This run uses the ASAP7 PDK with modified .lib files. The gates' delay, capacitance and power values were changed, so the results differ from those of the original ASAP7. The other PDK files (.lef, .gds, wire RC) are unchanged.

===== config.mk =====
export PLATFORM = asap7
export DESIGN_NAME = fp_addsub_pipe
export DESIGN_NICKNAME = d
export VERILOG_FILES = /design/src/rtl/fpu_pkg.sv /design/src/rtl/fp_norm_round.sv /design/src/rtl/fp_addsub_pipe.sv
export SDC_FILE = /design/constraint.sdc
export NUM_CORES = 1
export LEC_CHECK = 0
export BC_NLDM_LIB_FILES = /design/modified/asap7sc7p5t_AO_RVT_FF_nldm_211120.lib /design/modified/asap7sc7p5t_INVBUF_RVT_FF_nldm_220122.lib /design/modified/asap7sc7p5t_OA_RVT_FF_nldm_211120.lib /design/modified/asap7sc7p5t_SIMPLE_RVT_FF_nldm_211120.lib /design/modified/asap7sc7p5t_SEQ_RVT_FF_nldm_220123.lib
export BUFFER_PORTS_ARGS = -buffer_cell BUFx2_ASAP7_75t_R
export CORE_ASPECT_RATIO = 2
export CORE_MARGIN = 1
export CORE_UTILIZATION = 60
export CORNER = BC
export CTS_BUF_LIST = BUFx8_ASAP7_75t_R
export CTS_CLUSTER_SIZE = 24
export DETAILED_ROUTE_END_ITERATION = 16
export PLACE_DENSITY = 0.81
export SLEW_MARGIN = 20
export SYNTH_ARGS = -nofsm -noshare
export SYNTH_HDL_FRONTEND = slang
export SYNTH_SLANG_ARGS = --single-unit

===== constraint.sdc =====
# times in ps, capacitances in fF
create_clock -name clk -period 2050 [get_ports clk]
set_input_delay 410 -clock clk [delete_from_list [all_inputs] [get_ports clk]]
set_output_delay 410 -clock clk [all_outputs]
set_load 3 [all_outputs]

===== src/rtl/fpu_pkg.sv =====
// fpu_pkg: shared types and defaults for the pipelined FP add/sub unit.
// Holds the default widths/latency, the float layout and the status encoding.
package fpu_pkg;

  localparam int EXP_W_DEF  = 8;
  localparam int MANT_W_DEF = 23;
  localparam int STAGES_DEF = 4;

  typedef struct packed {
    logic        sign;
    logic [7:0]  exp;
    logic [22:0] mant;
  } float_point_num;

  typedef enum logic [1:0] {
    RS_NORMAL = 2'b00,
    RS_OVF    = 2'b01,
    RS_UNF    = 2'b10,
    RS_NAN    = 2'b11
  } res_state_e;

  typedef enum logic [1:0] {
    SP_NONE = 2'b00,
    SP_INF  = 2'b01,
    SP_NAN  = 2'b10
  } special_e;

endpackage


===== src/rtl/fp_norm_round.sv =====
// fp_norm_round: LZC, normalising shift, rounding and exception select.
// In: sum_i/exp_i/sign_i/spec_i; out: packed result_o and state_o.
// Macro FP_ADDSUB_RNE_EN selects round-to-nearest-even, else truncation.
module fp_norm_round
  import fpu_pkg::*;
#(
  parameter int EXP_W  = EXP_W_DEF,
  parameter int MANT_W = MANT_W_DEF
) (
  input  logic [MANT_W+4:0]     sum_i,
  input  logic [EXP_W-1:0]      exp_i,
  input  logic                  sign_i,
  input  logic [1:0]            spec_i,
  output logic [EXP_W+MANT_W:0] result_o,
  output logic [1:0]            state_o
);

  localparam int SW = MANT_W + 5;
  localparam int LW = $clog2(SW + 1);
  localparam int XW = (EXP_W > LW ? EXP_W : LW) + 2;
  localparam logic signed [XW-1:0] EMAX = XW'((1 << EXP_W) - 1);
  localparam logic signed [XW-1:0] ZERO_X = '0;

  logic [LW-1:0]          lz;
  logic [SW-1:0]          norm;
  logic [MANT_W-1:0]      frac;
  logic                   inc;
  logic [MANT_W:0]        frac_r;
  logic signed [XW-1:0]   e_n;
  logic signed [XW-1:0]   e_f;

  always_comb begin
    lz = LW'(SW);
    for (int i = 0; i < SW; i++) begin
      if (sum_i[i]) lz = LW'(SW - 1 - i);
    end
  end

  // Bit SW-1 is the carry position, so the exponent gains one before lz.
  assign norm = sum_i << lz;
  assign frac = norm[SW-2:4];
  assign e_n  = $signed(XW'(exp_i) + XW'(1) - XW'(lz));

`ifdef FP_ADDSUB_RNE_EN
  logic g, r, s;
  assign g   = norm[3];
  assign r   = norm[2];
  assign s   = |norm[1:0];
  assign inc = g & (r | s | frac[0]);
`else
  logic unused_grs;
  assign unused_grs = ^norm[3:0];
  assign inc = 1'b0;
`endif

  // All-ones + 1 wraps the fraction to zero; the carry bumps the exponent.
  assign frac_r = {1'b0, frac} + (MANT_W+1)'(inc);
  assign e_f    = e_n + XW'(frac_r[MANT_W]);

  always_comb begin
    result_o = {sign_i, e_f[EXP_W-1:0], frac_r[MANT_W-1:0]};
    state_o  = RS_NORMAL;
    if (spec_i == SP_NAN) begin
      result_o = {1'b0, {EXP_W{1'b1}}, 1'b1, {(MANT_W-1){1'b0}}};
      state_o  = RS_NAN;
    end else if (spec_i == SP_INF) begin
      result_o = {sign_i, {EXP_W{1'b1}}, {MANT_W{1'b0}}};
    end else if (sum_i == '0) begin
      result_o = {sign_i, {(EXP_W+MANT_W){1'b0}}};
    end else if (e_f >= EMAX) begin
      result_o = {sign_i, {EXP_W{1'b1}}, {MANT_W{1'b0}}};
      state_o  = RS_OVF;
    end else if (e_f <= ZERO_X) begin
      result_o = {sign_i, {(EXP_W+MANT_W){1'b0}}};
      state_o  = RS_UNF;
    end
  end

endmodule


===== src/rtl/fp_addsub_pipe.sv =====
// fp_addsub_pipe: fully pipelined FP add/sub, latency STAGES (3..8).
// Ports: clk, rst, a, b, op, arg_vld -> result, res_vld, res_state.
// Macro FP_ADDSUB_RNE_EN enables round-to-nearest-even (else truncate).
module fp_addsub_pipe
  import fpu_pkg::*;
#(
  parameter int EXP_W  = EXP_W_DEF,
  parameter int MANT_W = MANT_W_DEF,
  parameter int STAGES = STAGES_DEF
) (
  input  logic                  clk,
  input  logic                  rst,
  input  logic [EXP_W+MANT_W:0] a,
  input  logic [EXP_W+MANT_W:0] b,
  input  logic                  op,
  input  logic                  arg_vld,
  output logic [EXP_W+MANT_W:0] result,
  output logic                  res_vld,
  output logic [1:0]            res_state
);

  localparam int W   = 1 + EXP_W + MANT_W;
  localparam int GW  = MANT_W + 4;
  localparam int SW  = MANT_W + 5;
  localparam int DEP = STAGES - 2;

  // Step 1: unpack, flush subnormals, order by magnitude, align.
  logic             sa, sb;
  logic [EXP_W-1:0] ea, eb, ex, ey, d;
  logic             a_inf, b_inf, a_nan, b_nan;
  logic [W-2:0]     mag_a, mag_b, x_mag, y_mag;
  logic             swap, x_s;
  logic [GW-1:0]    x_sig, y_full, y_al, lost;

  assign sa = a[W-1];
  assign sb = b[W-1] ^ op;
  assign ea = a[W-2:MANT_W];
  assign eb = b[W-2:MANT_W];

  assign a_inf = (&ea) & ~(|a[MANT_W-1:0]);
  assign b_inf = (&eb) & ~(|b[MANT_W-1:0]);
  assign a_nan = (&ea) & (|a[MANT_W-1:0]);
  assign b_nan = (&eb) & (|b[MANT_W-1:0]);

  assign mag_a = (ea == '0) ? '0 : a[W-2:0];
  assign mag_b = (eb == '0) ? '0 : b[W-2:0];
  assign swap  = mag_b > mag_a;
  assign x_mag = swap ? mag_b : mag_a;
  assign y_mag = swap ? mag_a : mag_b;
  assign x_s   = swap ? sb : sa;

  assign ex     = x_mag[W-2:MANT_W];
  assign ey     = y_mag[W-2:MANT_W];
  assign d      = ex - ey;
  assign x_sig  = {|ex, x_mag[MANT_W-1:0], 3'b000};
  assign y_full = {|ey, y_mag[MANT_W-1:0], 3'b000};

  always_comb begin
    lost = '0;
    if (int'(d) > MANT_W + 3) begin
      y_al = {{(GW-1){1'b0}}, |y_full};
    end else begin
      y_al    = y_full >> d;
      lost    = y_full & ((GW'(1) << d) - GW'(1));
      y_al[0] = y_al[0] | (|lost);
    end
  end

  logic [1:0] sp_d;
  logic       sx_d;

  always_comb begin
    sp_d = SP_NONE;
    sx_d = x_s;
    if (a_nan | b_nan | (a_inf & b_inf & (sa != sb))) begin
      sp_d = SP_NAN;
    end else if (a_inf | b_inf) begin
      sp_d = SP_INF;
      sx_d = a_inf ? sa : sb;
    end
  end

  logic             s1_sx_q, s1_sub_q;
  logic [EXP_W-1:0] s1_ex_q;
  logic [GW-1:0]    s1_mx_q, s1_my_q;
  logic [1:0]       s1_sp_q;

  always_ff @(posedge clk) begin
    s1_sx_q  <= sx_d;
    s1_sub_q <= sa ^ sb;
    s1_ex_q  <= ex;
    s1_mx_q  <= x_sig;
    s1_my_q  <= y_al;
    s1_sp_q  <= sp_d;
  end

  // Step 2: magnitude add/subtract; exact cancellation gives +0.
  logic [SW-1:0] sum_d;
  logic          sign2_d;

  assign sum_d = s1_sub_q ? ({1'b0, s1_mx_q} - {1'b0, s1_my_q})
                          : ({1'b0, s1_mx_q} + {1'b0, s1_my_q});
  assign sign2_d = (s1_sp_q == SP_NONE && s1_sub_q && sum_d == '0)
                   ? 1'b0 : s1_sx_q;

  logic [SW-1:0]    s2_sum_q;
  logic             s2_sign_q;
  logic [EXP_W-1:0] s2_ex_q;
  logic [1:0]       s2_sp_q;

  always_ff @(posedge clk) begin
    s2_sum_q  <= sum_d;
    s2_sign_q <= sign2_d;
    s2_ex_q   <= s1_ex_q;
    s2_sp_q   <= s1_sp_q;
  end

  // Step 3 plus trailing delay registers.
  logic [W-1:0] nr_res;
  logic [1:0]   nr_st;

  fp_norm_round #(
    .EXP_W  (EXP_W),
    .MANT_W (MANT_W)
  ) u_norm (
    .sum_i    (s2_sum_q),
    .exp_i    (s2_ex_q),
    .sign_i   (s2_sign_q),
    .spec_i   (s2_sp_q),
    .result_o (nr_res),
    .state_o  (nr_st)
  );

  logic [STAGES-1:0] vld_q;
  logic [W+1:0]      pipe_q [DEP];
  logic [W+1:0]      pipe_d [DEP];

  always_comb begin
    pipe_d[0] = {nr_res, nr_st};
    for (int i = 1; i < DEP; i++) pipe_d[i] = pipe_q[i-1];
  end

  // The last register only loads on valid, so outputs hold between results.
  always_ff @(posedge clk) begin
    if (rst) begin
      vld_q <= '0;
      for (int i = 0; i < DEP; i++) pipe_q[i] <= '0;
    end else begin
      vld_q <= {vld_q[STAGES-2:0], arg_vld};
      for (int i = 0; i < DEP; i++) begin
        if (i < DEP - 1 || vld_q[STAGES-2]) pipe_q[i] <= pipe_d[i];
      end
    end
  end

  assign result    = pipe_q[DEP-1][W+1:2];
  assign res_state = pipe_q[DEP-1][1:0];
  assign res_vld   = vld_q[STAGES-1];

endmodule


===== asap7_excerpts/config.mk =====
# Some lines of asap7/config.mk
# The design's config.mk overrides what is set with ?=.
export DONT_USE_CELLS          = *x1p*_ASAP7* *xp*_ASAP7*
export DONT_USE_CELLS          += SDF* ICG*
export IO_PLACER_H             ?= M4
export IO_PLACER_V             ?= M5
export MIN_ROUTING_LAYER       ?= M2
export MIN_CLK_ROUTING_LAYER   ?= M4
export MAX_ROUTING_LAYER       ?= M7

===== asap7_excerpts/tech.lef =====
# Some lines of asap7/lef/asap7_tech_1x_201209.lef
LAYER M1
  TYPE ROUTING ;
  DIRECTION VERTICAL ;
  PITCH 0.036 ;
  WIDTH 0.018 ;
END M1
LAYER M2
  TYPE ROUTING ;
  DIRECTION HORIZONTAL ;
  WIDTH 0.018 ;
  PITCH 0.045 0.036 ;
END M2
LAYER M3
  TYPE ROUTING ;
  DIRECTION VERTICAL ;
  PITCH 0.036 ;
  WIDTH 0.018 ;
END M3
LAYER M4
  TYPE ROUTING ;
  DIRECTION HORIZONTAL ;
  PITCH 0.048 ;
  WIDTH 0.024 ;
END M4
LAYER M5
  TYPE ROUTING ;
  DIRECTION VERTICAL ;
  PITCH 0.048 ;
  WIDTH 0.024 ;
END M5
LAYER M6
  TYPE ROUTING ;
  DIRECTION HORIZONTAL ;
  PITCH 0.064 ;
  WIDTH 0.032 ;
END M6
LAYER M7
  TYPE ROUTING ;
  DIRECTION VERTICAL ;
  PITCH 0.064 ;
  WIDTH 0.032 ;
  TYPE ROUTING ;
  DIRECTION VERTICAL ;
END M7
# Some lines of asap7/lef/asap7sc7p5t_28_R_1x_220121a.lef
SITE asap7sc7p5t
  CLASS CORE ;
  SIZE 0.054 BY 0.270 ;
END asap7sc7p5t

===== asap7_excerpts/setRC.tcl =====
# Some lines of asap7/setRC.tcl
# Resistance in kohm and capacitance in fF, per um of wire. Final timing uses extracted values instead.
set_layer_rc -layer M2 -resistance 4.62311E-02 -capacitance 1.84542E-01
set_layer_rc -layer M3 -resistance 3.63251E-02 -capacitance 1.53955E-01
set_layer_rc -layer M4 -resistance 2.03083E-02 -capacitance 1.89434E-01
set_layer_rc -layer M5 -resistance 1.93005E-02 -capacitance 1.71593E-01
set_layer_rc -layer M6 -resistance 1.18619E-02 -capacitance 1.76146E-01
set_layer_rc -layer M7 -resistance 1.25311E-02 -capacitance 1.47030E-01
set_wire_rc -signal -resistance 3.23151E-02 -capacitance 1.73323E-01
set_wire_rc -clock -resistance 5.13971E-02 -capacitance 1.44549E-01

===== asap7_excerpts/modified/cells.lib =====
/* modified .lib (not the original values) */
/* Excerpt of the modified library that the flow read. Cells: for some kinds of gate, the type with
   the most total area after synthesis (run 1). It also covers part of the worst setup path after
   layout (run 1). Delay tables are given for some arcs of that path, cut to the rows and columns
   near its slews and loads. Where several tables fit an arc's edges, the slowest sets its delay;
   tables that set no delay on this path are left out. The other tables are samples, cut to their
   first index points. All files have the units and conditions of the first. Other cells, attributes
   and tables are omitted. */
/* /design/modified/asap7sc7p5t_AO_RVT_FF_nldm_211120.lib (modified) */
library (asap7sc7p5t_AO_RVT_FF_nldm_211120) {
  delay_model : table_lookup;
  capacitive_load_unit (1,ff);
  leakage_power_unit : "1pW";
  time_unit : "1ps";
  voltage_unit : "1V";
  nom_voltage : 0.77;
  lu_table_template (delay_template_7x7_x1) {
    variable_1 : input_net_transition;
    variable_2 : total_output_net_capacitance;
  }
  power_lut_template (power_template_7x7_x1) {
    variable_1 : input_transition_time;
    variable_2 : total_output_net_capacitance;
  }
  cell (AO21x1_ASAP7_75t_R) {
    area : 0.08748;
    leakage_power () {
      value : 126.303;
    }
    pin (Y) {
      direction : output;
      function : "(A1 * A2) + (B)";
      internal_power () {
        related_pin : "B";
        when : "(!A1 * !A2)";
        rise_power (power_template_7x7_x1) {
          index_1 ("5, 10");
          index_2 ("0.72, 1.44");
          values ( \
            "0.135774, 0.142161", \
            "0.129254, 0.13451" \
          );
        }
      }
    }
    pin (A1) {
      direction : input;
      capacitance : 0.632408;
    }
    pin (A2) {
      direction : input;
      capacitance : 0.646856;
    }
    pin (B) {
      direction : input;
      capacitance : 0.647152;
    }
  }
  cell (AO221x1_ASAP7_75t_R) {
    area : 0.1458;
    pin (Y) {
      direction : output;
      function : "(A1 * A2) + (B1 * B2) + (C)";
      timing () {
        related_pin : "A2";
        timing_sense : positive_unate;
        timing_type : combinational;
        when : "(A1 * !B1 * !B2 * !C)";
        cell_rise (delay_template_7x7_x1) {
          index_1 ("160, 320");
          index_2 ("1.44, 2.88, 5.76");
          values ( \
            "45.4858, 50.6158, 59.561", \
            "56.6698, 62.0661, 71.2883" \
          );
        }
      }
    }
    pin (A1) {
      direction : input;
      capacitance : 0.534886;
    }
    pin (A2) {
      direction : input;
      capacitance : 0.500016;
    }
    pin (B1) {
      direction : input;
      capacitance : 0.581844;
    }
    pin (B2) {
      direction : input;
      capacitance : 0.548338;
    }
    pin (C) {
      direction : input;
      capacitance : 0.5451;
    }
  }
}
/* /design/modified/asap7sc7p5t_INVBUF_RVT_FF_nldm_220122.lib (modified) */
library (asap7sc7p5t_INVBUF_RVT_FF_nldm_211120) {
  lu_table_template (delay_template_7x7_x1) {
    variable_1 : input_net_transition;
    variable_2 : total_output_net_capacitance;
  }
  cell (BUFx2_ASAP7_75t_R) {
    area : 0.0729;
    leakage_power () {
      value : 126.989;
    }
    pin (Y) {
      direction : output;
      function : "A";
      timing () {
        related_pin : "A";
        timing_sense : positive_unate;
        timing_type : combinational;
        cell_fall (delay_template_7x7_x1) {
          index_1 ("5, 10");
          index_2 ("2.88, 5.76, 11.52");
          values ( \
            "17.7903, 22.1399, 30.0538", \
            "19.6594, 23.9757, 31.8872" \
          );
        }
      }
    }
    pin (A) {
      direction : input;
      capacitance : 0.502027;
    }
  }
  cell (INVx1_ASAP7_75t_R) {
    area : 0.04374;
    leakage_power () {
      value : 62.9493;
    }
    pin (Y) {
      direction : output;
      function : "!A";
      timing () {
        related_pin : "A";
        timing_sense : negative_unate;
        timing_type : combinational;
        cell_rise (delay_template_7x7_x1) {
          index_1 ("5, 10, 20");
          index_2 ("0.72, 1.44, 2.88");
          values ( \
            "4.94214, 6.82132, 10.5011", \
            "6.34855, 8.42151, 12.0847", \
            "8.33889, 11.0924, 15.4313" \
          );
        }
      }
    }
    pin (A) {
      direction : input;
      capacitance : 0.574321;
    }
  }
}
/* /design/modified/asap7sc7p5t_OA_RVT_FF_nldm_211120.lib (modified) */
library (asap7sc7p5t_OA_RVT_FF_nldm_211120) {
  lu_table_template (delay_template_7x7_x1) {
    variable_1 : input_net_transition;
    variable_2 : total_output_net_capacitance;
  }
  cell (OA21x2_ASAP7_75t_R) {
    area : 0.10206;
    leakage_power () {
      value : 272.304;
    }
    pin (Y) {
      direction : output;
      function : "(A1 * B) + (A2 * B)";
      timing () {
        related_pin : "A2";
        timing_sense : positive_unate;
        timing_type : combinational;
        cell_rise (delay_template_7x7_x1) {
          index_1 ("20, 40, 80");
          index_2 ("46.08, 92.16");
          values ( \
            "106.33, 187.136", \
            "111.626, 192.439", \
            "118.497, 199.293" \
          );
        }
      }
    }
    pin (A1) {
      direction : input;
      capacitance : 0.717294;
    }
    pin (A2) {
      direction : input;
      capacitance : 0.752248;
    }
    pin (B) {
      direction : input;
      capacitance : 0.738132;
    }
  }
}
/* /design/modified/asap7sc7p5t_SIMPLE_RVT_FF_nldm_211120.lib (modified) */
library (asap7sc7p5t_SIMPLE_RVT_FF_nldm_250407) {
  lu_table_template (delay_template_7x7) {
    variable_1 : input_net_transition;
    variable_2 : total_output_net_capacitance;
  }
  power_lut_template (power_template_7x7) {
    variable_1 : input_transition_time;
    variable_2 : total_output_net_capacitance;
  }
  cell (AND2x2_ASAP7_75t_R) {
    area : 0.08748;
    cell_leakage_power : 105.098;
    leakage_power () {
      value : 105.098;
    }
    pin (Y) {
      direction : output;
      function : "(A * B)";
      timing () {
        related_pin : "A";
        timing_sense : positive_unate;
        timing_type : combinational;
        cell_fall (delay_template_7x7) {
          index_1 ("20, 40");
          index_2 ("1.44, 2.88");
          values ( \
            "20.6083, 22.956", \
            "26.0849, 28.5361" \
          );
        }
      }
    }
    pin (A) {
      direction : input;
      capacitance : 0.52594;
    }
    pin (B) {
      direction : input;
      capacitance : 0.53662;
    }
  }
  cell (MAJx2_ASAP7_75t_R) {
    area : 0.13122;
    cell_leakage_power : 232.994;
    leakage_power () {
      value : 232.994;
    }
    pin (Y) {
      direction : output;
      function : "(A * B) + (A * C) + (B * C)";
      timing () {
        related_pin : "A";
        timing_sense : positive_unate;
        timing_type : combinational;
        cell_rise (delay_template_7x7) {
          index_1 ("5, 10");
          index_2 ("1.44, 2.88");
          values ( \
            "14.9038, 17.2096", \
            "16.1991, 18.5013" \
          );
        }
      }
    }
    pin (A) {
      direction : input;
      capacitance : 0.679892;
    }
    pin (B) {
      direction : input;
      capacitance : 1.28822;
    }
    pin (C) {
      direction : input;
      capacitance : 1.10937;
    }
  }
  cell (NAND2x1_ASAP7_75t_R) {
    area : 0.08748;
    cell_leakage_power : 83.9762;
    leakage_power () {
      value : 83.9762;
    }
    pin (Y) {
      direction : output;
      function : "(!A) + (!B)";
      timing () {
        related_pin : "B";
        timing_sense : negative_unate;
        timing_type : combinational;
        cell_rise (delay_template_7x7) {
          index_1 ("10, 20, 40");
          index_2 ("2.88, 5.76, 11.52");
          values ( \
            "17.6406, 27.4695, 46.8064", \
            "21.9263, 31.7734, 51.1804", \
            "28.9546, 40.4959, 60.0112" \
          );
        }
      }
      internal_power () {
        related_pin : "B";
        rise_power (power_template_7x7) {
          index_1 ("5, 10, 20");
          index_2 ("0.72, 1.44");
          values ( \
            "0.31338, 0.342626", \
            "0.285821, 0.311195", \
            "0.276078, 0.291258" \
          );
        }
      }
    }
    pin (A) {
      direction : input;
      capacitance : 1.06819;
    }
    pin (B) {
      direction : input;
      capacitance : 1.06974;
    }
  }
  cell (NOR2x1_ASAP7_75t_R) {
    area : 0.08748;
    cell_leakage_power : 63.3046;
    leakage_power () {
      value : 63.3046;
    }
    pin (Y) {
      direction : output;
      function : "(!A * !B)";
      timing () {
        related_pin : "A";
        timing_sense : negative_unate;
        timing_type : combinational;
        cell_rise (delay_template_7x7) {
          index_1 ("5, 10, 20");
          index_2 ("0.72, 1.44");
          values ( \
            "7.20765, 9.21438", \
            "8.5023, 10.5731", \
            "10.1702, 12.6392" \
          );
        }
      }
    }
    pin (A) {
      direction : input;
      capacitance : 1.24196;
    }
    pin (B) {
      direction : input;
      capacitance : 1.25878;
    }
  }
  cell (OR3x1_ASAP7_75t_R) {
    area : 0.08748;
    cell_leakage_power : 98.289;
    leakage_power () {
      value : 98.289;
    }
    pin (Y) {
      direction : output;
      function : "(A) + (B) + (C)";
    }
    pin (A) {
      direction : input;
      capacitance : 0.77136;
    }
    pin (B) {
      direction : input;
      capacitance : 0.723561;
    }
    pin (C) {
      direction : input;
      capacitance : 0.762596;
    }
  }
  cell (OR4x1_ASAP7_75t_R) {
    area : 0.10206;
    pin (Y) {
      direction : output;
      function : "(A) + (B) + (C) + (D)";
      timing () {
        related_pin : "B";
        timing_sense : positive_unate;
        timing_type : combinational;
        cell_fall (delay_template_7x7) {
          index_1 ("10, 20");
          index_2 ("0.72, 1.44, 2.88");
          values ( \
            "35.5476, 39.6883, 46.4577", \
            "38.6297, 42.7601, 49.5327" \
          );
        }
      }
    }
    pin (A) {
      direction : input;
      capacitance : 0.775177;
    }
    pin (B) {
      direction : input;
      capacitance : 0.724101;
    }
    pin (C) {
      direction : input;
      capacitance : 0.722554;
    }
    pin (D) {
      direction : input;
      capacitance : 0.743923;
    }
  }
  cell (XNOR2x2_ASAP7_75t_R) {
    area : 0.16038;
    cell_leakage_power : 301.012;
    leakage_power () {
      value : 301.012;
    }
    pin (Y) {
      direction : output;
      function : "(A * B) + (!A * !B)";
    }
    pin (A) {
      direction : input;
      capacitance : 1.41773;
    }
    pin (B) {
      direction : input;
      capacitance : 1.32879;
    }
  }
  cell (XOR2x2_ASAP7_75t_R) {
    area : 0.16038;
    pin (Y) {
      direction : output;
      function : "(A * !B) + (!A * B)";
      timing () {
        related_pin : "B";
        timing_sense : non_unate;
        timing_type : combinational;
        cell_rise (delay_template_7x7) {
          index_1 ("20, 40, 80");
          index_2 ("23.04, 46.08");
          values ( \
            "95.9292, 145.548", \
            "103.13, 152.748", \
            "113.698, 163.289" \
          );
        }
      }
    }
    pin (A) {
      direction : input;
      capacitance : 1.30453;
    }
    pin (B) {
      direction : input;
      capacitance : 1.41708;
    }
  }
}
/* /design/modified/asap7sc7p5t_SEQ_RVT_FF_nldm_220123.lib (modified) */
library (asap7sc7p5t_SEQ_RVT_FF_nldm_220123) {
  lu_table_template (delay_template_7x7) {
    variable_1 : input_net_transition;
    variable_2 : total_output_net_capacitance;
  }
  power_lut_template (passive_power_template_7x1) {
    variable_1 : input_transition_time;
  }
  cell (DFFHQNx1_ASAP7_75t_R) {
    area : 0.2916;
    leakage_power () {
      value : 183.852;
    }
    pin (QN) {
      direction : output;
      function : "IQN";
      timing () {
        related_pin : "CLK";
        timing_sense : non_unate;
        timing_type : rising_edge;
        cell_rise (delay_template_7x7) {
          index_1 ("5, 10");
          index_2 ("0.72, 1.44");
          values ( \
            "40.5059, 44.5034", \
            "42.3934, 46.3432" \
          );
        }
      }
    }
    pin (CLK) {
      direction : input;
      capacitance : 0.53767;
      internal_power () {
        when : "(!D * !QN)";
        fall_power (passive_power_template_7x1) {
          index_1 ("5, 10");
          values ( \
            "0.715339, 0.709565" \
          );
        }
      }
    }
    pin (D) {
      direction : input;
      capacitance : 0.639991;
    }
    ff (IQN,IQNN) {
      clocked_on : "CLK";
      next_state : "!D";
    }
  }
}

# results with the modified .lib
Yosys cells after proc, flatten, opt, wreduce, memory -nomap -nowiden:

Memory sizes are Yosys's and may differ from the RTL's.
Cells that the tools add are included.

* flip-flop bits (word level): 106
* latch bits: 0
* memory bits (writable): 68
* ROM bits: 0
* input port bits: 68
* output and inout bits: 35
* word-level logic and storage cells: 118
* memories kept: 1

* add/sub/neg operators: 6
* $mul: 0
* div/mod/pow operators: 0
* order comparisons: 4
* equality and inequality tests: 3
* shifts and indexed selects: 3
* muxes and demuxes: 57
* bitwise operators: 17
* reduce and logical (&&, ||, !) cells: 15

Memory list
* pipe_q: words 2, width 34, read ports 2, clocked after Yosys merged registers in 0, write ports 2, RTL line fp_addsub_pipe.sv:135 `logic [W+1:0] pipe_q [DEP];`

Operators by type and width (number)
* 2-to-1 mux 31 bit: 8
* 2-to-1 mux 5 bit: 16
* 2-to-1 mux 34 bit: 2
* logical NOT 28 bit: 2
* OR reduction 23 bit: 2
* 2-to-1 mux 32 bit: 1
* 2-to-1 mux 4 bit: 8
* greater-than comparator 31 bit: 1
* OR reduction 31 bit: 1
* adder 27 x 27 -> 28 bit: 1
* 2-to-1 mux 28 bit: 1
* << shifter 28 x 5 -> 27 bit: 1
* subtractor 27 x 27 -> 28 bit: 1
* bitwise AND 27 bit: 1
* OR reduction 27 bit: 1
* << shifter 1 x 8 -> 27 bit, first input constant: 1
* right shift 27 x 8 -> 27 bit: 1
* subtractor 27 x 1 -> 27 bit, second input constant: 1
* logical NOT 8 bit: 2
* AND reduction 8 bit: 2
* OR reduction 8 bit: 2
* 2-to-1 mux 1 bit: 12
* 2-to-1 mux 3 bit: 4
* >= comparator 10 x 9 -> 1 bit, second input constant: 1
* other kinds (15): 32

Logic depth before layout (Yosys ltp):

Gate-level depths: netlist (run 1).

* depth in word-level cells: 36
* mapped depth: 25
* depth with buffers taken out: 22

Cells and area by module:

From an unflattened synthesis (run 1), not the netlist that was laid out.

* cells, all modules: 1997
* area, all modules: 228.396 µm²

By module, submodules not included
* fp_addsub_pipe: times used 1, cells each 1510, area an instance 180.063 µm², seq. area each 50.738 µm²
* fp_norm_round: times used 1, cells each 487, area an instance 48.333 µm², seq. area each 0.000 µm²

Worst setup path before layout (run 1):

Ideal clock, no wire load.

* kind: input to register
* from: in b[29]
* to: reg s1_my_q[0]
* library setup time: 8.9 ps
* arrival time: 1075.3 ps
* required time: 2041.1 ps
* setup slack: 965.8 ps
* stages: 21
* buffers on the path: 3
* path through: BUFx4f OR4x1 BUFx4f OR2x2 AO32x1 OR4x1 OR4x1 OR4x1 OA31x2 OA21x2 BUFx3 AO21x1 OA221x2 XOR2x2 NAND2x2 OR3x1 OR3x1 AO21x1 OA211x2 OR5x1 AO211x2

* longest elaborated chain between the ends: 11
* elaborated cells on any way between the ends: 16
* those cells by class: 2 x add/sub; 2 x order compare; 2 x shift; 4 x mux; 2 x bitwise; 4 x reduce/logical

RTL lines
* from (decl): RTL line fp_addsub_pipe.sv:14 `input logic [EXP_W+MANT_W:0] b,`
* logical NOT 8 bit: RTL line fp_addsub_pipe.sv:46 `assign mag_b = (eb == '0) ? '0 : b[W-2:0];`
* 2-to-1 mux 31 bit (*): RTL line fp_addsub_pipe.sv:46
* greater-than comparator 31 bit: RTL line fp_addsub_pipe.sv:47 `assign swap = mag_b > mag_a;`
* 2-to-1 mux 31 bit, on equally long branches: RTL line fp_addsub_pipe.sv:48, fp_addsub_pipe.sv:49
* subtractor 8 bit: RTL line fp_addsub_pipe.sv:54 `assign d = ex - ey;`
* << shifter 1 x 8 -> 27 bit: RTL line fp_addsub_pipe.sv:64 `lost = y_full & ((GW'(1) << d) - GW'(1));`
* subtractor 27 x 1 -> 27 bit: RTL line fp_addsub_pipe.sv:64
* bitwise AND 27 bit: RTL line fp_addsub_pipe.sv:64
* OR reduction 27 bit: RTL line fp_addsub_pipe.sv:65 `y_al[0] = y_al[0] | (|lost);`
* OR 1 bit: RTL line fp_addsub_pipe.sv:65
* 2-to-1 mux 1 bit (*): RTL line fp_addsub_pipe.sv:60 `if (int'(d) > MANT_W + 3) begin`
* named net y_al[0]: RTL line fp_addsub_pipe.sv:33 `logic [GW-1:0] x_sig, y_full, y_al, lost;`
* to (signal assigned): RTL line fp_addsub_pipe.sv:93 `s1_my_q <= y_al;`
* to (decl): RTL line fp_addsub_pipe.sv:85 `logic [GW-1:0] s1_mx_q, s1_my_q;`

Mark *: on every way through the listed nets, which the timed path passes. The rest lies on a longest branch.
A chain may end at the register's enable or synchronous reset.

Worst setup path after layout (run 1):

Same ends and word-level chain as after synthesis.

The excerpt's cells in the synthesized netlist (run 1):

Cells by type
* DFFHQNx1: number 174, area of all instances 50.738 µm²
* AO21x1: number 162, area of all instances 14.172 µm²
* NAND2x1: number 151, area of all instances 13.209 µm²
* AND2x2: number 138, area of all instances 12.072 µm²
* OA21x2: number 110, area of all instances 11.227 µm²
* XNOR2x2: number 58, area of all instances 9.302 µm²
* BUFx2: number 119, area of all instances 8.675 µm²
* INVx1: number 187, area of all instances 8.179 µm²
* NOR2x1: number 82, area of all instances 7.173 µm²
* OR3x1: number 57, area of all instances 4.986 µm²
* AO221x1: number 34, area of all instances 4.957 µm²
* XOR2x2: number 24, area of all instances 3.849 µm²
* MAJx2: number 28, area of all instances 3.674 µm²
* OR4x1: number 23, area of all instances 2.347 µm²
* types not in the excerpt (30): number 489, area of all instances 58.757 µm²
* all cells: number 1836, area of all instances 213.320 µm²

Worst setup path after layout (run 1), arc by arc:

With extracted wires. A load is pins plus wire; the timer also models wire resistance, so a delay can differ from the table's value at that load.

* kind: input to register
* input arrival: 410.0 ps

Arcs
* BUFx2: pins A -> Y, edge in and out fall -> fall, input wire delay 0.0 ps, input slew 0.1 ps, load 9.09 fF, cell delay 24.5 ps, output arrival 434.5 ps
* OR4x1: pins D -> Y, edge in and out fall -> fall, input wire delay 0.7 ps, input slew 30.8 ps, load 20.99 fF, cell delay 113.1 ps, output arrival 548.3 ps
* OR2x2: pins B -> Y, edge in and out fall -> fall, input wire delay 5.7 ps, input slew 168.0 ps, load 21.49 fF, cell delay 95.8 ps, output arrival 649.8 ps
* AO32x1: pins A2 -> Y, edge in and out fall -> fall, input wire delay 4.2 ps, input slew 92.3 ps, load 1.65 fF, cell delay 42.7 ps, output arrival 696.7 ps
* OR4x1: pins B -> Y, edge in and out fall -> fall, input wire delay 0.1 ps, input slew 16.0 ps, load 0.92 fF, cell delay 38.5 ps, output arrival 735.4 ps
* OR4x1: pins C -> Y, edge in and out fall -> fall, input wire delay 0.1 ps, input slew 15.7 ps, load 0.97 fF, cell delay 40.2 ps, output arrival 775.6 ps
* OR4x1: pins B -> Y, edge in and out fall -> fall, input wire delay 0.1 ps, input slew 16.1 ps, load 2.82 fF, cell delay 47.7 ps, output arrival 823.4 ps
* NAND2x1: pins B -> Y, edge in and out fall -> rise, input wire delay 0.6 ps, input slew 30.6 ps, load 5.70 fF, cell delay 35.6 ps, output arrival 859.7 ps
* OA21x2: pins A2 -> Y, edge in and out rise -> rise, input wire delay 1.0 ps, input slew 53.6 ps, load 47.49 fF, cell delay 103.3 ps, output arrival 964.0 ps
* AO221x1: pins A2 -> Y, edge in and out rise -> rise, input wire delay 7.2 ps, input slew 214.9 ps, load 3.70 fF, cell delay 56.8 ps, output arrival 1028.1 ps
* XOR2x2: pins B -> Y, edge in and out rise -> rise, input wire delay 0.8 ps, input slew 32.9 ps, load 23.09 fF, cell delay 97.3 ps, output arrival 1126.2 ps
* AND2x2: pins B -> Y, edge in and out rise -> rise, input wire delay 3.8 ps, input slew 126.6 ps, load 4.62 fF, cell delay 36.7 ps, output arrival 1166.7 ps
* NAND2x1: pins B -> Y, edge in and out rise -> fall, input wire delay 0.2 ps, input slew 21.1 ps, load 7.31 fF, cell delay 29.3 ps, output arrival 1196.2 ps
* OR3x1: pins C -> Y, edge in and out fall -> fall, input wire delay 0.6 ps, input slew 50.9 ps, load 1.60 fF, cell delay 41.9 ps, output arrival 1238.7 ps
* AND2x2: pins A -> Y, edge in and out fall -> fall, input wire delay 0.1 ps, input slew 21.0 ps, load 0.61 fF, cell delay 19.5 ps, output arrival 1258.3 ps
* AO32x1: pins A3 -> Y, edge in and out fall -> fall, input wire delay 0.0 ps, input slew 5.7 ps, load 0.79 fF, cell delay 24.6 ps, output arrival 1283.0 ps
* OR5x1: pins D -> Y, edge in and out fall -> fall, input wire delay 0.1 ps, input slew 10.8 ps, load 1.02 fF, cell delay 48.1 ps, output arrival 1331.2 ps
* AO211x2: pins B -> Y, edge in and out fall -> fall, input wire delay 0.1 ps, input slew 18.6 ps, load 0.76 fF, cell delay 20.8 ps, output arrival 1352.1 ps

* arrival time: 1352.2 ps
* required time: 2104.8 ps
* setup slack: 752.7 ps

# results with the modified .lib
==> flow_metrics.py, run 1 <==
metrics = {
    "critical_path": {
        "cp.required_ps": 2105,
        "crit_top_cell": "OR4x1",
        "arrival_ps": 1352,
        "worstSetupPathType": "input port to register",
        "crit_path_top_delay_cell": "OR4x1",
        "cp-start-kind": "input port",
        "crit_buf_inv": 1,
        "cp-end-kind": "register",
        "crit_family": "simple AND/OR/NAND/NOR gates",
        "cp_max_fo": 55,
        "cp_slowest_stage_delay_ps": 113,
        "crit_chain": "BUFx2, OR4x1, OR2x2, AO32x1, OR4x1, OR4x1, OR4x1, NAND2x1, OA21x2, AO221x1, XOR2x2, AND2x2, NAND2x1, OR3x1, AND2x2, AO32x1, OR5x1, AO211x2",
    },
    "yosys": {
        "synth_top_area_cell": "DFFHQNx1",
        "ys_top_cells_by_count": "187 x INVx1, 174 x DFFHQNx1, 162 x AO21x1",
        "netlist_instances": 1836,
        "ys_seq_area_share_pct": 23.79,
        "ys_warn_count": 1,
        "yosys_register_bits": 174,
        "synth.avg_cell_area_um2": 0.1162,
        "syn_area_um2": 213.3,
        "synthesis.nets": 1907,
        "synthArstFlopShare_pct": 0,
        "ys_types": 44,
        "netlist.area_leader.share_pct": 23.79,
        "synth_most_common_cell": "INVx1",
        "synthTopCellsByArea": "DFFHQNx1 24%, AO21x1 6.6%, NAND2x1 6.2%",
        "synth_ff_type": "DFFHQNx1",
    },
    "floorplan": {
        "rows": 98,
        "fp.dieH_um": 28.66,
        "io-pin-count": 103,
        "start_util_pct": 60.69,
        "core_um2": 351.5,
        "die_w_um": 15.33,
        "dieArea_um2": 439.5,
    },
    "timing": {
        "rsz0062_at_grt": "false",
        "maxSlewHeadroom_pct": 28.65,
        "hold_viol": 0,
        "layout_min_cycle_time_ps": 1297,
        "worstMarginPinSlew_ps": 228.3,
        "fin_crit_sh_pct": 63.29,
        "drv_slew": 0,
        "finalSetupViolations": 0,
        "clock-skew-final_ps": 6.154,
        "max_freq_mhz": 770.8,
        "timing.setup.tns_ps": 0,
    },
    "power_and_ir_drop": {
        "leakage_uw": 0.2185,
        "clkPwrFrac_pct": 16.1,
        "p_sw_share_pct": 39.77,
        "combPwrFrac_pct": 54.5,
        "vdd_ir_drop_max_v": 0.0009926,
        "p_per_area_mw_per_mm2": 2845,
        "p_switching_uw": 253.1,
        "power_frac_seq_pct": 29.4,
        "internal-power_uw": 383.0,
        "power_uw": 636.3,
    },
    "detailed_routing": {
        "wl_m3_um": 3062,
        "final_antenna_net_count": 0,
        "wl_um": 5051,
        "wl_m2_um": 1198,
        "vias": 16310,
        "wl_per_cell_um": 2.476,
        "route.detailed.drc": 0,
        "first_pass_iters": 6,
        "via_per_inst": 7.995,
        "dr_wl_m4_um": 313,
        "drt_iter0_markers": 409,
    },
    "global_route": {
        "grt_pass1_wl_um": 7596,
        "track_usage_pct": 13.81,
        "grt_overflow": 0,
        "grt_max_degree": 70,
        "grt_pass1_vias": 15480,
    },
    "clocking": {
        "cts_buffer_depth": 2,
        "numCtsBuffers": 17,
        "h-tree-depth": 4,
        "cts_hold_buf": 0,
        "postCtsSetupBuffers": 0,
        "cts_resized": 0,
        "cts.sinks": 174,
        "cts_root_buf": "BUFx8",
        "clkSlewWorstSetupHoldPaths_ps": 18,
        "cts_tree": "built",
        "clock_latency_ps": 60,
    },
    "final_layout": {
        "drive_gt1_share_pct": 36.23,
        "layout.nets": 1902,
        "num-fill-cells": 1798,
        "diodes": 0,
        "syn2layout_area_growth_pct": 4.839,
    },
    "placed_design": {
        "portBuffers": 102,
        "post-dp-hpwl_um": 4311,
        "place.gp.congestion": 0.6499,
    },
    "hold_path": {
        "hp-class": "register to register",
    },
    "run": {
        "drv_cap": 0,
    },
    "outcome": {
        "status": "completed",
    },
}
-- final timing paths --
path	start	endpoint	slack (ps)	depth (start not counted)
worst max register to register	s2_sum_q[2]$_DFF_P_	pipe_q[0][20]$_SDFF_PP0_	1244	19
worst max-delay path	b[29]	s1_my_q[0]$_DFF_P_	753	18
worst min register to register	s1_ex_q[6]$_DFF_P_	s2_ex_q[6]$_DFF_P_	31	1
worst min-delay path	s1_ex_q[6]$_DFF_P_	s2_ex_q[6]$_DFF_P_	31	1
-- area by class of cell --
type / instances / area, µm² / area share, %
multi-input combinational: 1340 / 144.0 / 64.40
clock buffer: 17 / 2.974 / 1.330
inverter: 187 / 8.179 / 3.657
tap: 196 / 5.715 / 2.556
clock inverter: 15 / 3.762 / 1.682
sequential: 174 / 50.75 / 22.69
timing repair buffer: 111 / 8.223 / 3.677
-- per-stage QoR --
| stage | hold slack, ps | util (%) | instance area, µm² | worst slack (ps) | instances |
|---|---|---|---|---|---|
| finish | 31.10 | 63.63 | 223.6 | 752.7 | 2040 |
| CTS | 31.34 | 63.63 | 223.6 | 765.0 | 2040 |
| detailed placement | 32.72 | 61.71 | 216.9 | 701.0 | 2008 |
| global placement | 33.44 | 61.71 | 216.9 | 710.2 | 2008 |
| global route | 33.26 | 63.63 | 223.6 | 734.4 | 2040 |
| floorplan | 32.26 | - | 213.3 | 965.8 | 1836 |
-- flip-flops by register name, indices dropped and copies added, names as in the netlist --
register   count
pipe_q        68
s2_sum_q      28
s1_my_q       27
s1_mx_q       24
s1_ex_q        8
s2_ex_q        8
vld_q          4
s1_sp_q        2
s2_sp_q        2
s1_sub_q       1
s1_sx_q        1
s2_sign_q      1
-- cells by family after synthesis --
logic type      share of synthesized area (%)
simple gates                            26.33
buf+inv                                 8.694
xor+xnor                                6.165
flops                                   23.79
compound gates                          33.02
fa+ha+maj                               2.009
-- cell usage in the layout (no fill, tap or decap), drive strengths merged, types with 9 or more instances in the layout --
cell type / synthesis / layout
AND2: 138 / 138
AND3: 54 / 54
AND4: 32 / 32
AO21: 162 / 162
AO22: 26 / 26
AO221: 34 / 34
AO32: 13 / 13
AOI21: 51 / 51
AOI211: 9 / 9
AOI22: 19 / 19
BUF: 135 / 128
DFFHQN: 174 / 174
INV: 187 / 194
MAJ: 28 / 28
NAND2: 152 / 152
NAND3: 11 / 11
NOR2: 82 / 82
OA21: 110 / 110
OA211: 86 / 86
OA22: 11 / 11
OAI21: 52 / 52
OR2: 46 / 46
OR3: 57 / 57
OR4: 23 / 23
OR5: 16 / 16
XNOR2: 58 / 58
XOR2: 24 / 24
-- per-layer routing --
| layer | GRT usage, % | up-vias | share of wire (%) |
|---|---|---|---|
| M6 | 0.01464 | 10 | 0.020 |
| M7 | 0.9574 | - | 0.83 |
| M1 | - | 6431 | - |
| M3 | 36.06 | 998 | 61 |
| M2 | 18.39 | 8571 | 24 |
| M5 | 7.599 | 10 | 8.6 |
| M4 | 2.678 | 290 | 6.2 |
-- power by group through the flow --
stage,Clock (µW),Combinational (µW),Sequential (µW)
CTS,103,342,187
detailed placement,0,342,192
global placement,0,339,191
floorplan,0,318,181
finish,103,347,187
global route,107,355,188
(Power assumes the default switching activity.)
==> run 2, diff against run 1 <==
==> constraint.sdc (replaced) <==
# times in ps, capacitances in fF
create_clock -name clk -period 1220 [get_ports clk]
set_input_delay 244 -clock clk [delete_from_list [all_inputs] [get_ports clk]]
set_output_delay 244 -clock clk [all_outputs]
set_load 3 [all_outputs]
# results with the modified .lib
==> run 2 against run 1 <==
Effect of this change:
- cell count rose by 0.25%
- die area unchanged
- via count fell by 0.77%
- clock skew down 0.37 ps
- global-route usage down 0.12 points
- critical path depth grew 1
- non-clock buffer count increased by 5
- hold slack improved by 0.44 ps
- largest cell class unchanged
==> flow_metrics.py, run 2 (synthesis results as in run 1) <==
metrics = {
    "critical_path": {
        "cp.required_ps": 1274,
        "cp-end-kind": "register",
        "worstSetupPathType": "input port to register",
        "cp_max_fo": 37,
        "timing.reg2reg.setup_slack_ps": 370,
        "arrival_ps": 1102,
        "cp-start-kind": "input port",
    },
    "final_layout": {
        "top_register": "pipe_q",
        "utilization_pct": 63.69,
        "syn2layout_area_growth_pct": 4.948,
        "largestRegisters": "pipe_q: 68 flops, s2_sum_q: 28 flops, s1_my_q: 27 flops",
        "layout.nets": 1907,
        "finalInstanceArea_um2": 223.9,
        "largest_reg_flops": 68,
        "final_cell_mix": "187 x INVx1, 173 x DFFHQNx1, 162 x AO21x1, 151 x NAND2x1, 138 x AND2x2",
        "layout.cells.most_common": "INVx1",
        "diodes": 0,
        "drive_gt1_share_pct": 36.40,
    },
    "floorplan": {
        "fp.dieH_um": 28.66,
        "rows": 98,
        "start_util_pct": 60.69,
        "dieArea_um2": 439.5,
        "die_w_um": 15.33,
        "core_um2": 351.5,
        "io-pin-count": 103,
    },
    "global_route": {
        "grt_max_degree": 70,
        "use_m3_pct": 36.08,
        "grt-busiest-layer": "M3",
        "grt_pass1_wl_um": 7574,
        "grt_pass1_vias": 15410,
        "grt_overflow": 0,
        "use_m2_pct": 19.25,
        "track_usage_pct": 13.69,
        "grtUsagem4_pct": 2.422,
    },
    "detailed_routing": {
        "via_per_inst": 7.914,
        "route.detailed.drc": 0,
        "first_pass_iters": 4,
        "vias": 16180,
        "wl_um": 4963,
        "final_antenna_net_count": 0,
        "wl_per_cell_um": 2.427,
        "drt_iter0_markers": 384,
    },
    "clocking": {
        "cts.sinks": 174,
        "clock_latency_ps": 59,
        "numCtsBuffers": 17,
        "clkSlewWorstSetupHoldPaths_ps": 17,
        "cts_hold_buf": 0,
        "h-tree-depth": 4,
        "cts_resized": 0,
        "postCtsSetupBuffers": 0,
        "cts_root_buf": "BUFx8",
        "cts_buffer_depth": 2,
        "cts_tree": "built",
    },
    "outcome": {
        "status": "completed",
    },
    "timing": {
        "rsz0062_at_grt": "false",
        "worstMarginPinSlew_ps": 227.7,
        "finalSetupViolations": 0,
        "clock-skew-final_ps": 5.788,
        "maxSlewHeadroom_pct": 28.85,
        "hold_viol": 0,
        "timing.setup.tns_ps": 0,
        "drv_slew": 0,
        "max_freq_mhz": 953.8,
        "fin_crit_sh_pct": 85.94,
        "layout_min_cycle_time_ps": 1048,
    },
    "placed_design": {
        "place_area_um2": 217.4,
        "portBuffers": 102,
        "post-dp-hpwl_um": 4242,
        "place.gp.congestion": 0.6179,
    },
    "power_and_ir_drop": {
        "vdd_ir_drop_max_v": 0.001521,
        "power_uw": 1063,
        "p_per_area_mw_per_mm2": 4749,
        "leakage_uw": 0.2190,
    },
    "hold_path": {
        "hp-class": "register to register",
    },
    "run": {
        "drv_cap": 0,
    },
}
[run 2: cell types whose count changed in the layout (fill, tap and decap cells not counted), sizes merged]
cell and change:
BUF +5
[run 2: final cells by class]
type,instances,area [µm²]
fillers,1795,127.6
clock buffers,17,2.974
clock inverters,15,3.499
repair buffers,116,8.719
inverters,187,8.179
flip-flops and latches,174,50.75
multi-input cells,1340,144.0
well taps,196,5.715
[run 2: path summary, 6_finish.rpt]
path,start,endpoint,depth (start not counted)
min reg2reg,s1_ex_q[4]$_DFF_P_,s2_ex_q[4]$_DFF_P_,1
min,s1_ex_q[4]$_DFF_P_,s2_ex_q[4]$_DFF_P_,1
max,a[23],s1_my_q[0]$_DFF_P_,19
max reg2reg,s2_sum_q[2]$_DFF_P_,pipe_q[0][20]$_SDFF_PP0_,18
[run 2: worst max-delay path, stage by stage]
cell and delay, ps:
BUFx2 26, OR5x1 114, OAI21x1 64, NOR2x1 21, OR4x1 42, OR4x1 40, OR4x1 47, OA31x2 37
OA21x2 72, AOI22x1 36, AO221x1 35, XNOR2x2 83, NAND2x1 38, OA211x2 53, NOR2x1 12, AO221x1 26
AO221x1 25, OR5x1 47, AO211x2 21
[run 2: metrics by stage]
step	std cells	hold WS [ps]	setup slack (ps)
6_report	2045	31.54	171.6
5_1_grt	2045	32.70	160.6
4_1_cts	2045	31.57	187.8
3_5_place_dp	2013	33.22	122.4
3_3_place_gp	2013	32.94	133.5
2_1_floorplan	1836	32.26	301.8
[run 2: where the power goes]
group	leakage [µW]	switching, µW	internal, µW
combinational	0.178	283	297
sequential	0.0336	41.1	273
clock	0.00736	96.8	71.1
total	0.219	421	642
[run 2: metal layers]
| metal | up-vias | routed length (µm) |
|---|---|---|
| M1 | 6441 | - |
| M2 | 8668 | 1216 |
| M3 | 859 | 3104 |
| M4 | 216 | 287 |
| M5 | 0 | 354 |
| M6 | 0 | 0 |
| M7 | - | 0 |
